===== src/rtl/period_tracker.sv =====
// School-day period sequencer: follows minute ticks from the timer block and
// steps through class and break periods starting at FIRST_HOUR:00.
module period_tracker #(
  parameter int FIRST_HOUR  = 9,
  parameter int PERIOD_MIN  = 50,
  parameter int BREAK_MIN   = 10,
  parameter int NUM_PERIODS = 8
) (
  input  logic        clk,
  input  logic        rst,
  input  logic [10:0] time_in,
  input  logic        day_end,
  output logic [3:0]  period,
  output logic        in_class,
  output logic        in_break,
  output logic        period_start,
  output logic        period_end,
  output logic        day_done,
  output logic [5:0]  elapsed_min,
  output logic        time_err
);

  // state   | meaning
  // S_IDLE  | waiting for the first-period start time
  // S_CLASS | a class period is running
  // S_BREAK | break between two class periods
  // S_DONE  | last period finished, holding until day_end
  typedef enum logic [1:0] {S_IDLE, S_CLASS, S_BREAK, S_DONE} state_t;

  localparam logic [10:0] START_TIME  = {5'(FIRST_HOUR), 6'd0};
  localparam logic [5:0]  PERIOD_LEN  = 6'(PERIOD_MIN);
  localparam logic [5:0]  BREAK_LEN   = 6'(BREAK_MIN);
  localparam logic [3:0]  LAST_PERIOD = 4'(NUM_PERIODS);

  state_t      state, state_nx;
  logic [10:0] prev_time;
  logic        first_cyc;
  logic        armed, armed_nx;
  logic        time_valid, tick;
  logic [3:0]  period_nx;
  logic [5:0]  elapsed_nx, elapsed_inc;
  logic        start_nx, end_nx;

  assign time_valid  = (time_in[10:6] <= 5'd23) && (time_in[5:0] <= 6'd59);
  assign tick        = !first_cyc && time_valid && (time_in != prev_time);
  assign elapsed_inc = elapsed_min + 6'd1;

  // armed drops once the clock has run past the start time in IDLE, so a
  // missed start is not picked up later the same day.
  always_comb begin
    state_nx   = state;
    period_nx  = period;
    elapsed_nx = elapsed_min;
    start_nx   = 1'b0;
    end_nx     = 1'b0;
    armed_nx   = armed;
    if (day_end) begin
      state_nx   = S_IDLE;
      period_nx  = 4'd0;
      elapsed_nx = 6'd0;
      end_nx     = (state == S_CLASS);
      armed_nx   = 1'b1;
    end else if (tick) begin
      unique case (state)
        S_IDLE: begin
          if (armed && (time_in == START_TIME)) begin
            state_nx   = S_CLASS;
            period_nx  = 4'd1;
            elapsed_nx = 6'd0;
            start_nx   = 1'b1;
          end else if (time_in > START_TIME) begin
            armed_nx = 1'b0;
          end
        end
        S_CLASS: begin
          if (elapsed_inc == PERIOD_LEN) begin
            end_nx     = 1'b1;
            elapsed_nx = 6'd0;
            if (period < LAST_PERIOD) begin
              state_nx = S_BREAK;
            end else begin
              state_nx  = S_DONE;
              period_nx = 4'd0;
            end
          end else begin
            elapsed_nx = elapsed_inc;
          end
        end
        S_BREAK: begin
          if (elapsed_inc == BREAK_LEN) begin
            state_nx   = S_CLASS;
            period_nx  = period + 4'd1;
            elapsed_nx = 6'd0;
            start_nx   = 1'b1;
          end else begin
            elapsed_nx = elapsed_inc;
          end
        end
        default: ;
      endcase
    end
  end

  always_ff @(posedge clk or posedge rst) begin
    if (rst) begin
      state        <= S_IDLE;
      prev_time    <= 11'd0;
      first_cyc    <= 1'b1;
      armed        <= 1'b1;
      period       <= 4'd0;
      elapsed_min  <= 6'd0;
      in_class     <= 1'b0;
      in_break     <= 1'b0;
      day_done     <= 1'b0;
      period_start <= 1'b0;
      period_end   <= 1'b0;
      time_err     <= 1'b0;
    end else begin
      state        <= state_nx;
      prev_time    <= time_in;
      first_cyc    <= 1'b0;
      armed        <= armed_nx;
      period       <= period_nx;
      elapsed_min  <= elapsed_nx;
      in_class     <= (state_nx == S_CLASS);
      in_break     <= (state_nx == S_BREAK);
      day_done     <= (state_nx == S_DONE);
      period_start <= start_nx;
      period_end   <= end_nx;
      time_err     <= !time_valid;
    end
  end

endmodule


===== config.mk =====
export PLATFORM = asap7
export DESIGN_NAME = period_tracker
export DESIGN_NICKNAME = d
export VERILOG_FILES = /design/src/rtl/period_tracker.sv
export SDC_FILE = /design/constraint.sdc
export NUM_CORES = 1
export LEC_CHECK = 0
export ABC_AREA = 1
export BUFFER_PORTS_ARGS = -buffer_cell BUFx2_ASAP7_75t_R
export CORE_MARGIN = 1.5
export CORE_UTILIZATION = 52
export CORNER = TC
export CTS_CLUSTER_SIZE = 10
export DETAILED_ROUTE_END_ITERATION = 16
export GPL_TIMING_DRIVEN = 0
export MAX_ROUTING_LAYER = M5
export PLACE_DENSITY = 0.8
export SYNTH_ARGS = -nofsm -noshare
export SYNTH_HDL_FRONTEND = slang
export SYNTH_SLANG_ARGS = --single-unit

===== constraint.sdc =====
# times in ps, capacitances in fF
create_clock -name clk -period 280 [get_ports clk]
set_clock_uncertainty 10 [all_clocks]
set_input_delay 28 -clock clk [delete_from_list [all_inputs] [get_ports clk]]
set_output_delay 28 -clock clk [all_outputs]
set_load 0.5 [all_outputs]

Word-level counts from Yosys, hierarchy flattened
Cells that the tools add are included.
{"block": "totals", "output_inout_bits": 16, "inputBits": 14, "elab_cells": 80, "ff_bits": 31}
{"block": "classes", "magnitude_cmp": 4, "addsub": 2, "n_reduce_logical": 14, "n_mux": 34, "n_eq_ne": 14}
{"operator": "2-to-1 mux 6 bit", "n": 5}
{"operator": "2-to-1 mux 4 bit", "n": 6}
{"operator": "case mux 6 bit (3 select lines)", "n": 1}
{"operator": "2-to-1 mux 1 bit", "n": 14}
{"operator": "case mux 4 bit (3 select lines)", "n": 1}
{"operator": "== test 11 x 10 -> 1 bit, second input constant", "n": 1}
{"operator": "greater-than comparator 11 x 10 -> 1 bit, second input constant", "n": 1}
{"operator": "!= test 11 bit", "n": 1}
{"operator": "2-to-1 mux 2 bit", "n": 5}
{"operator": "!= test 3 bit, second input constant", "n": 3}
{"operator": "adder 6 x 1 -> 6 bit, second input constant", "n": 1}
{"operator": "== test 2 bit, second input constant", "n": 3}
{"operator": "== test 6 x 4 -> 1 bit, second input constant", "n": 1}
{"operator": "== test 6 bit, second input constant", "n": 1}
{"operator": "<= comparator 6 bit, second input constant", "n": 1}
{"operator": "case mux 2 bit (3 select lines)", "n": 1}
{"operator": "AND reduction 6 bit", "n": 1}
{"operator": "nonzero test 2 bit", "n": 3}
{"operator": "<= comparator 5 bit, second input constant", "n": 1}
{"operator": "adder 4 x 1 -> 4 bit, second input constant", "n": 1}
{"operator": "== test 2 x 1 -> 1 bit, second input constant", "n": 2}
{"operator": "logical AND 1 bit", "n": 4}
{"operator": "< comparator 4 bit, second input constant", "n": 1}
{"operator": "AND reduction 4 bit", "n": 1}
{"operator": "7 further kinds", "n": 8}

Logic depth before layout (Yosys ltp)
Gate-level depths: netlist of the first run.
{"block": "depth", "ltp_word": 7, "depth_mapped": 10, "mapped_depth_nobuf": 10}

Worst setup path after synthesis of the first run
Ideal clock, no wire load.
{"block": "synth_timing", "path_kind": "reg2reg", "start": "register state[0]", "end": "register period[0]", "setup_time_ps": 21.6, "t_arrival_ps": 275.0, "period_less_slack_ps": 306.6, "path_stages_with_launch": 10, "slack_ps": -26.6, "required_ps": 248.4, "path_buffers": 1, "path_cell_list": "DFFASRHQNx1 INVx1 NOR2x1 NOR2x1 INVx1 AOI21x1 OAI21x1 BUFx6f NAND3x1 NAND2x2"}
{"block": "synth_via", "elab_chain_cells": 4, "elab_cells_between_ends": 12, "classes_between": "eq/ne: 6; mux: 3; reduce/logical: 3"}
{"item": "from (decl)", "line_no": "35", "rtl": "state_t state, state_nx;"}
{"item": "from (signal assigned)", "line_no": "119", "rtl": "state <= state_nx;"}
{"item": "== test 2 bit, or another cell as far along", "line_no": "64", "rtl": "unique case (state)"}
{"item": "case mux 4 bit (3 select lines)", "line_no": "64"}
{"item": "2-to-1 mux 4 bit", "line_no": "63", "rtl": "end else if (tick) begin"}
{"item": "2-to-1 mux 4 bit", "line_no": "57", "rtl": "if (day_end) begin"}
{"item": "to (signal assigned)", "line_no": "123", "rtl": "period <= period_nx;"}
{"item": "to (decl)", "line_no": "13", "rtl": "output logic [3:0] period,"}
Parallel ways exist; a longest one is shown, timed or not. The select of a mux whose other input is x is not followed.
A chain may end at the register's enable or synchronous reset.

Final worst setup path of the first run
{"block": "layout_timing", "start": "register elapsed_min[1]", "end": "register period[1]"}
{"block": "layout_via", "elab_chain_cells": 4, "elab_cells_between_ends": 6, "classes_between": "add/sub: 1; eq/ne: 4; reduce/logical: 1"}
{"item": "from (decl)", "line_no": "19", "rtl": "output logic [5:0] elapsed_min,"}
{"item": "from (signal assigned)", "line_no": "124", "rtl": "elapsed_min <= elapsed_nx;"}
{"item": "adder 6 x 1 -> 6 bit *", "line_no": "46", "rtl": "assign elapsed_inc = elapsed_min + 6'd1;"}
{"item": "== test 6 x 4 -> 1 bit or == test 6 bit (tied branches)", "line_no": "90, 76"}
{"item": "!= test 3 bit (no source line) or != test 3 x 2 -> 1 bit (tied branches)"}
{"item": "AND reduction 6 bit (no source line) *"}
Mark *: on every way between the ends. The rest lies on a longest branch, timed or not.

==> results of run 1 <==
==> metal layers <==
metal / part of all wire / vias up / track usage
M7: 0 / - / -
M6: 0 / 0 / -
M5: 0.057 / 0 / 0.02757
M4: 0.065 / 24 / 0.01314
M3: 0.48 / 87 / 0.1088
M2: 0.40 / 1105 / 0.1312
M1: - / 817 / -
==> state kept, by name, indices dropped and copies added, names as in the netlist <==
signal        cells
first_cyc         1
time_err          1
state             2
period_start      1
day_done          1
period            4
in_break          1
prev_time        11
period_end        1
elapsed_min       6
armed             1
in_class          1
==> report_power, final <==
part | internal (W) | switching (W)
clock network | 0.0000627 | 0.0000458
logic | 0.0000305 | 0.0000346
registers | 0.0000927 | 0.00000255
total | 0.000186 | 0.0000829
==> layout make-up <==
class	instances	area (sq um)	share of cell area
flip-flops and latches	31	11.75	0.2992
plain buffers	5	0.6561	0.01670
tie cells	32	1.400	0.03563
clock buffers	8	0.9769	0.02487
well taps	54	1.575	0.04009
inverters	34	1.618	0.04120
repair buffers	79	6.211	0.1581
multi-input cells	127	15.09	0.3842
==> through the flow <==
stage | hold slack, ps | setup slack [ps] | power, W | std cells | instance area [sq um]
3_5_place_dp | 27.10 | -43.29 | 0.0001507 | 311 | 33.97
6_report | 2.653 | -29.01 | 0.0002689 | 370 | 39.28
5_1_grt | 0.6794 | -35.81 | 0.0002764 | 370 | 39.28
4_1_cts | 1.304 | -26.97 | 0.0002649 | 358 | 38.11
3_3_place_gp | 26.73 | -40.40 | 0.0001503 | 311 | 33.97
2_1_floorplan | 7.624 | -22.43 | 0.0001395 | 229 | 30.36
==> worst reg2reg max path, stage delays in order (launching register included) <==
cell,delay (ps)
DFFASRHQNx1,84
NOR2x2,26
BUFx3,23
AND3x1,25
OAI21x1,15
OAI21x1,24
NAND2x2,17
OAI21x1,33
NAND3x1,22
NAND2x2,16
==> cell usage in the layout (no fill, tap or decap) <==
cell	synthesis	routed
AND2x2	6	6
AND3x1	12	12
AND4x1	2	1
AND4x2	0	1
AO21x1	3	3
AO21x2	3	3
AO22x1	1	1
AOI21x1	9	9
AOI221x1	1	1
BUFx10	0	3
BUFx2	1	62
BUFx3	1	21
BUFx6f	2	6
DFFASRHQNx1	31	31
INVx1	29	27
INVx2	3	5
INVx3	2	2
NAND2x1	11	11
NAND2x2	7	7
NAND3x1	6	6
NAND3x2	1	1
NOR2x1	21	19
NOR2x2	4	6
NOR3x1	2	2
OA211x2	1	1
OA21x2	2	2
OAI21x1	13	13
OAI22x1	2	2
OR2x2	1	1
OR4x1	1	1
TIEHIx1	1	31
TIELOx1	1	1
XOR2x1	3	3
XOR2x2	15	15
==> timing repair <==
item                       CTS  global route
cloned                       0             1
gates resized for setup      2             2
setup buffers               14             9
hold endpoints to repair    13             2
pin swaps                   16            14
hold buffers                25             2
setup endpoints to repair   17            15
==> logic make-up (layout without fill, tap and decap cells) <==
| group | after synthesis | count (layout) | synth area share |
|---|---|---|---|
| other | 2 | 32 | 0.003021 |
| buffers and inverters | 39 | 126 | 0.07452 |
| AND/OR/NAND/NOR | 74 | 74 | 0.2744 |
| flip-flops | 31 | 31 | 0.4058 |
| AO/OA/AOI/OAI | 35 | 35 | 0.1410 |
| XOR/XNOR | 18 | 18 | 0.1012 |
==> path summary, 6_finish.rpt <==
path | start | end | slack (ps) | cells past startpoint
worst max-delay path | elapsed_min[1] | period[1] | -29 | 9
worst min-delay path | time_in[0] | prev_time[0] | 3 | 3
worst min register to register | elapsed_min[4] | elapsed_min[4] | 51 | 1
max in group asynchronous | rst | armed | 130 | 2
min in group asynchronous | rst | prev_time[7] | 26 | 2
worst max register to register | elapsed_min[1] | period[1] | -29 | 9
==> results.ini, run 1 <==
[worst_hold_path]
hold_class=primary input to register

[setup_path]
worstSetupPathType=register to register
crit_arrival_ps=336
cp_cell_sequence=NOR2x2 -> BUFx3 -> AND3x1 -> OAI21x1 -> OAI21x1 -> NAND2x2 -> OAI21x1 -> NAND3x1 -> NAND2x2
critPathTopFamily=simple AND/OR/NAND/NOR gates
crit_top_cell=OAI21x1
crit_path_max_fanout=4
end_kind=register
slowest_stage=DFFASRHQNx1
crit_required_ps=307
cp-start-kind=register
slowest_delay_ps=84
path_buf_inv=1

[route]
wirelength_um=493
wl_per_cell_um=1.332
drtAntennaViolNets=0
drtPass1Iterations=4
dr_wl_m4_um=32
drt_iter0_drc=26
wl_m3_um=235
avgViaCountPerCell=5.495
route.detailed.drc=0
routed-via-count=2033
wl_m2_um=197

[placed_design]
gp_congestion=0.5460
hpwl_um=353.9
port_buffers=28

[timing]
final_max_slew_viol_count=0
max_clock_freq_ghz=3.236
fin_ws_ps=-29.01
hold_viol_final=0
setup_violations=16
fin_crit_ps=309.0
relSlewSlack=0.1821
tns_ps=-273.5
min_period_over_period=1.104
rsz0062_at_grt=yes
worst_slew_pin_slew_ps=261.7

[job]
drv_cap=0

[floorplanning]
die_y_um=10.46
rows=27
dieArea_sq_um=109.5
die_x_um=10.46
io_pins=30
core_region_area_sq_um=53.93
start_util=0.5369

[logic_synthesis]
synth.ff_latch_count=31
yosysMostFrequentCell=DFFASRHQNx1
ys_async_sr_fraction=1.000
synthTopCellsByCount=DFFASRHQNx1, INVx1, NOR2x1, XOR2x2, OAI21x1
synth_area_leader_cell=DFFASRHQNx1
synth.top_cell.area_share=0.4058
synthCells=199
yosys_warnings=1
syn_area_per_cell_sq_um=0.1455
yosys-top-cells-area=DFFASRHQNx1, XOR2x2, NOR2x1
synthFlopType=DFFASRHQNx1
seq_area_frac_synth=0.4058
synthesis.area_sq_um=28.96
yosysUniqueCellTypes=33

[cts]
cts_buffers=5
clkLatencyLatePin_ps=52
cts_buffer_depth=2
cts_tree=built
clkSlewWorstSetupHoldPaths_ps=30
clock_tree.root_cell=BUFx2
clock-sinks=31
cts_htree_levels=2

[layout]
diodes=0
fin_nets=329
final_core_util=0.7283
fill_cells=260
layout-drive-gt1-share=0.4494
syn_to_final_growth_pct=35.65

[run_status]
status=finished with violations
violations=negative setup slack

[grt]
grt_overflow=0
grt_pass1_wl_um=826
grt_max_degree=32
grt_pass1_vias=1937
grt.total_usage=0.07459

[power]
p_per_area_nw_per_um2=6845
vdd_drop_max_uv=2276
p_leak_nw=31.50

No activity file was read; power rests on OpenSTA's default activity.
==> run 2, diff against run 1 <==
--- a/config.mk
+++ b/config.mk
@@ -15,6 +15,7 @@
 export GPL_TIMING_DRIVEN = 0
 export MAX_ROUTING_LAYER = M5
 export PLACE_DENSITY = 0.8
+export REMOVE_ABC_BUFFERS = 1
 export SYNTH_ARGS = -nofsm -noshare
 export SYNTH_HDL_FRONTEND = slang
 export SYNTH_SLANG_ARGS = --single-unit
==> run 2 against run 1 <==
  * The flow still finishes with violations (negative setup slack)
  * Sequential share of layout area grew 0.41 points
  * Clock-buffer cell count is the same
  * Global-route usage rose by 0.50 points
  * Worst hold slack better by 0.48 ps
  * Core utilization decreased by 0.97 points
  * Critical path depth rose by 1
  * Combinational power about the same
  * Fmax increased by 0.79%
  * Clock power is 23% lower
  * Final cell count down 0.81%
  * Largest cell class unchanged
==> results.ini, run 2 (synthesized netlist as in run 1, its figures left out) <==
[worst_hold_path]
hp-start=time_in[0]
hold_class=primary input to register

[floorplanning]
dieArea_sq_um=109.5
core_region_area_sq_um=53.93
start_util=0.5369
io_pins=30
rows=27
die_x_um=10.46
die_y_um=10.46

[route]
routed-via-count=2026
wirelength_um=516
drtAntennaViolNets=0
avgViaCountPerCell=5.520
route.detailed.drc=0
wl_per_cell_um=1.406
drtPass1Iterations=5
drt_iter0_drc=47

[cts]
clock_tree.root_cell=BUFx2
cts_buffers=5
cts_buffer_depth=2
clkLatencyLatePin_ps=51
clock-sinks=31
cts_tree=built
cts_htree_levels=2
clkSlewWorstSetupHoldPaths_ps=31

[setup_path]
crit_path_max_fanout=3
rr_startpoint=elapsed_min[0]
worstSetupStartpoint=elapsed_min[0]
critPathTopFamily=flip-flops
slowest_delay_ps=82
slowest_stage=DFFASRHQNx1
cp-start-kind=register
end_kind=register
worstSetupPathType=register to register
crit_top_cell=OAI21x1
crit_arrival_ps=330
cp_cell_sequence=BUFx6f -> INVx3 -> AND4x1 -> OAI21x1 -> OAI21x1 -> BUFx3 -> NAND2x2 -> OAI21x1 -> INVx3 -> NOR2x1
crit_required_ps=303
path_buf_inv=4

[layout]
fin_nets=326
layout-drive-gt1-share=0.4537
largest_reg_flops=11
final_cell_mix=BUFx2, DFFASRHQNx1, TIEHIx1
final_common_cell=BUFx2
seqCellArea_sq_um=11.75
largest-register=prev_time
fill_cells=246
diodes=0
largestRegisters=prev_time (11), elapsed_min (6), period (4)
syn_to_final_growth_pct=33.84
final_core_util=0.7186
multi_input_area_sq_um=15.15

[placed_design]
gp_congestion=0.5588
hpwl_um=356.5
port_buffers=29

[grt]
grt_max_degree=32
grt_pass1_wl_um=890
grt.total_usage=0.07963
grt_overflow=0
grt_pass1_vias=2000

[job]
drv_cap=0

[timing]
fin_ws_ps=-26.57
setup_violations=15
max_clock_freq_ghz=3.262
rsz0062_at_grt=yes
final_max_slew_viol_count=0
hold_viol_final=0
relSlewSlack=0.1538
worst_slew_pin_slew_ps=270.8
min_period_over_period=1.095
whs_ps=3.131
fin_crit_ps=306.6

[power]
power_w=0.0002451
p_per_area_nw_per_um2=6324
vdd_drop_max_uv=2721
p_leak_nw=30.51

[run_status]
violations=negative setup slack
status=finished with violations

[run 2: cell count changes in the layout (fill, tap and decap cells not counted)]
cell,before,now
INVx3,2,3
BUFx2,62,59
NAND2x2,7,8
BUFx6f,6,3
INVx1,27,25
BUFx3,21,26
NAND2x1,11,10
INVx2,5,6
BUFx10,3,1
[run 2: metal layers]
layer	up-vias	global-route usage	routed length, um
M1	810	-	-
M2	1098	0.1341	193
M3	93	0.1231	262
M4	25	0.01606	34
M5	0	0.02455	26
M6	0	-	0
M7	-	-	0
[run 2: cell type report]
| type | instances | area share |
|---|---|---|
| well taps | 54 | 0.04063 |
| repair buffers | 81 | 0.1678 |
| inverters | 34 | 0.04289 |
| tie cells | 32 | 0.03612 |
| flip-flops and latches | 31 | 0.3032 |
| clock buffers | 8 | 0.01843 |
| multi-input cells | 127 | 0.3909 |
[run 2: what timing repair did]
item / CTS / global route
gates cloned: 0 / 1
gates resized for setup: 8 / 4
pin swaps: 22 / 19
setup buffers: 25 / 3
hold endpoints to repair: 13 / 0
hold buffers: 23 / 0
setup endpoints to repair: 17 / 17
[run 2: final timing paths]
path | end | slack, ps | depth (start not counted)
max in group asynchronous | armed | 129 | 2
setup reg to reg | in_class | -27 | 10
setup / recovery | in_class | -27 | 10
min in group asynchronous | period[1] | 29 | 2
hold reg to reg | elapsed_min[4] | 52 | 1
hold / removal | prev_time[0] | 3 | 3
[run 2: per-stage QoR]
stage	instances	cell area [sq um]	setup TNS (ps)	setup slack [ps]
floorplan	224	29.70	-451.8	-53.79
global placement	307	33.39	-805.2	-84.01
detailed placement	307	33.39	-829.0	-85.89
CTS	363	38.36	-246.9	-26.74
global route	367	38.75	-450.3	-36.69
finish	367	38.75	-297.4	-26.57
[run 2: worst reg2reg max path, stage by stage, from the launching register on]
cell and delay, ps:
DFFASRHQNx1 82, BUFx6f 30, INVx3 8, AND4x1 31
OAI21x1 18, OAI21x1 25, BUFx3 26, NAND2x2 9
OAI21x1 27, INVx3 13, NOR2x1 11
[run 2: power breakdown]
group	total, W	internal [W]	switching (W)
Sequential	0.0000959	0.0000928	0.00000309
Clock	0.0000839	0.0000400	0.0000439
Combinational	0.0000653	0.0000306	0.0000347
==> run 3, diff against run 2 <==
--- a/config.mk
+++ b/config.mk
@@ -16,6 +16,7 @@
 export MAX_ROUTING_LAYER = M5
 export PLACE_DENSITY = 0.8
 export REMOVE_ABC_BUFFERS = 1
+export SKIP_CTS_REPAIR_TIMING = 1
 export SYNTH_ARGS = -nofsm -noshare
 export SYNTH_HDL_FRONTEND = slang
 export SYNTH_SLANG_ARGS = --single-unit
==> run 3 against run 2 <==
  * Worst hold slack improved by 0.077 ps
  * Non-clock buffer count rose by 4
  * The flow still finishes with violations (negative setup slack)
  * Sequential power barely moved
  * Largest power group unchanged
==> results.ini, run 3 (synthesized netlist as in run 1, its figures left out) <==
[placed_design]
port_buffers=29
place_area_sq_um=33.39
hpwl_um=356.5
gp_congestion=0.5588

[layout]
largest_reg_flops=11
diodes=0
final_core_util=0.7215
largest-register=prev_time
fill_cells=247
fin_area_sq_um=38.91
layout-drive-gt1-share=0.4511
largestRegisters=prev_time (11), elapsed_min (6), period (4)
final_cell_mix=BUFx2, DFFASRHQNx1, TIEHIx1, BUFx3, INVx1
syn_to_final_growth_pct=34.39
fin_nets=330
final_common_cell=BUFx2

[cts]
cts_tree=built
cts_buffers=5
cts_htree_levels=2
clock-sinks=31
clkSlewWorstSetupHoldPaths_ps=30
clock_tree.root_cell=BUFx2
cts_buffer_depth=2
clkLatencyLatePin_ps=51

[timing]
fin_crit_ps=315.4
final_max_slew_viol_count=0
min_period_over_period=1.127
relSlewSlack=0.1489
worst_slew_pin_slew_ps=272.3
max_clock_freq_ghz=3.170
hold_viol_final=0
fin_ws_ps=-35.43
setup_violations=16
rsz0062_at_grt=yes

[route]
routed-via-count=2044
avgViaCountPerCell=5.509
drtAntennaViolNets=0
wl_per_cell_um=1.464
wirelength_um=543
route.detailed.drc=0
drtPass1Iterations=4
drt_iter0_drc=45

[floorplanning]
io_pins=30
rows=27
die_y_um=10.46
core_region_area_sq_um=53.93
dieArea_sq_um=109.5
start_util=0.5369
die_x_um=10.46

[setup_path]
end_kind=register
worst_r2r_endpoint=in_class
crit_arrival_ps=339
worstSetupPathType=register to register
path_buf_inv=2
regToRegSetupSlack_ps=-35
rr_worst_depth=9
rr_startpoint=elapsed_min[0]
cp-start-kind=register
critPathTopFamily=flip-flops
crit_top_cell=OAI21x1
crit_path_max_fanout=5
crit_required_ps=303
cp_cell_sequence=NOR2x2 -> NAND3x2 -> XOR2x1 -> OAI21x1 -> BUFx3 -> NAND2x2 -> OAI21x1 -> INVx3 -> NOR2x1
slowest_stage=DFFASRHQNx1
slowest_delay_ps=87

[grt]
grt_pass1_vias=1745
grt_overflow=0
grt.total_usage=0.07095
grt_pass1_wl_um=780
grt_max_degree=32

[worst_hold_path]
holdPathEnd=prev_time[2]
hold_path_depth=3
hp-start=time_in[2]
hold_class=primary input to register

[job]
drv_cap=0

[run_status]
violations=negative setup slack
status=finished with violations

[power]
p_leak_nw=30.53
p_per_area_nw_per_um2=6319
vdd_drop_max_uv=2183

## run 3: layout make-up
| cell class | count | area [sq um] | area share |
|---|---|---|---|
| Sequential cell | 31 | 11.75 | 0.3020 |
| Tap cell | 54 | 1.575 | 0.04046 |
| Multi-Input combinational cell | 127 | 15.15 | 0.3893 |
| Clock buffer | 8 | 0.7144 | 0.01836 |
| Timing Repair Buffer | 85 | 6.721 | 0.1727 |
| Tie cell | 32 | 1.400 | 0.03597 |
| Inverter | 34 | 1.604 | 0.04121 |
## run 3: stage by stage
stage          TNS, ps  setup WS [ps]  total power (W)  cells  hold slack [ps]
5_1_grt         -526.2         -45.15        0.0002553    371         -0.02272
3_5_place_dp    -829.0         -85.89        0.0001486    307            27.34
4_1_cts         -914.3         -92.12        0.0002312    315           -33.49
2_1_floorplan   -451.8         -53.79        0.0001367    224            7.624
3_3_place_gp    -805.2         -84.01        0.0001480    307            27.18
6_report        -385.3         -35.43        0.0002459    371            3.208
## run 3: routing by layer
| layer | GRT usage | vias up | routed length [um] |
|---|---|---|---|
| M1 | - | 819 | - |
| M2 | 0.1206 | 1106 | 201 |
| M3 | 0.09983 | 94 | 284 |
| M4 | 0.01716 | 25 | 31 |
| M5 | 0.03097 | 0 | 25 |
| M6 | - | 0 | 0 |
| M7 | - | - | 0 |
## run 3: worst register-to-register path: cells and delay by family (launching register included)
kind	cells	stage delay [ps]
flip-flops	1	87
AO/OA/AOI/OAI	2	58
buffers and inverters	2	39
XOR/XNOR	1	36
AND/OR/NAND/NOR	4	67
## run 3: worst max path at each step
stage / from / to / slack, ps / cells past startpoint
floorplan: state[0] / period[0] / -54 / 9
global placement: state[0] / period[1] / -84 / 9
detailed placement: state[1] / period[1] / -86 / 9
CTS: state[0] / period[0] / -92 / 9
global route: elapsed_min[0] / in_class / -45 / 9
finish: elapsed_min[0] / in_class / -35 / 9
## run 3: power by group
group | switching (W) | total [W] | internal [W]
clock | 0.0000443 | 0.0000843 | 0.0000400
combinational | 0.0000347 | 0.0000654 | 0.0000307
sequential | 0.00000343 | 0.0000962 | 0.0000928
total | 0.0000825 | 0.000246 | 0.000163
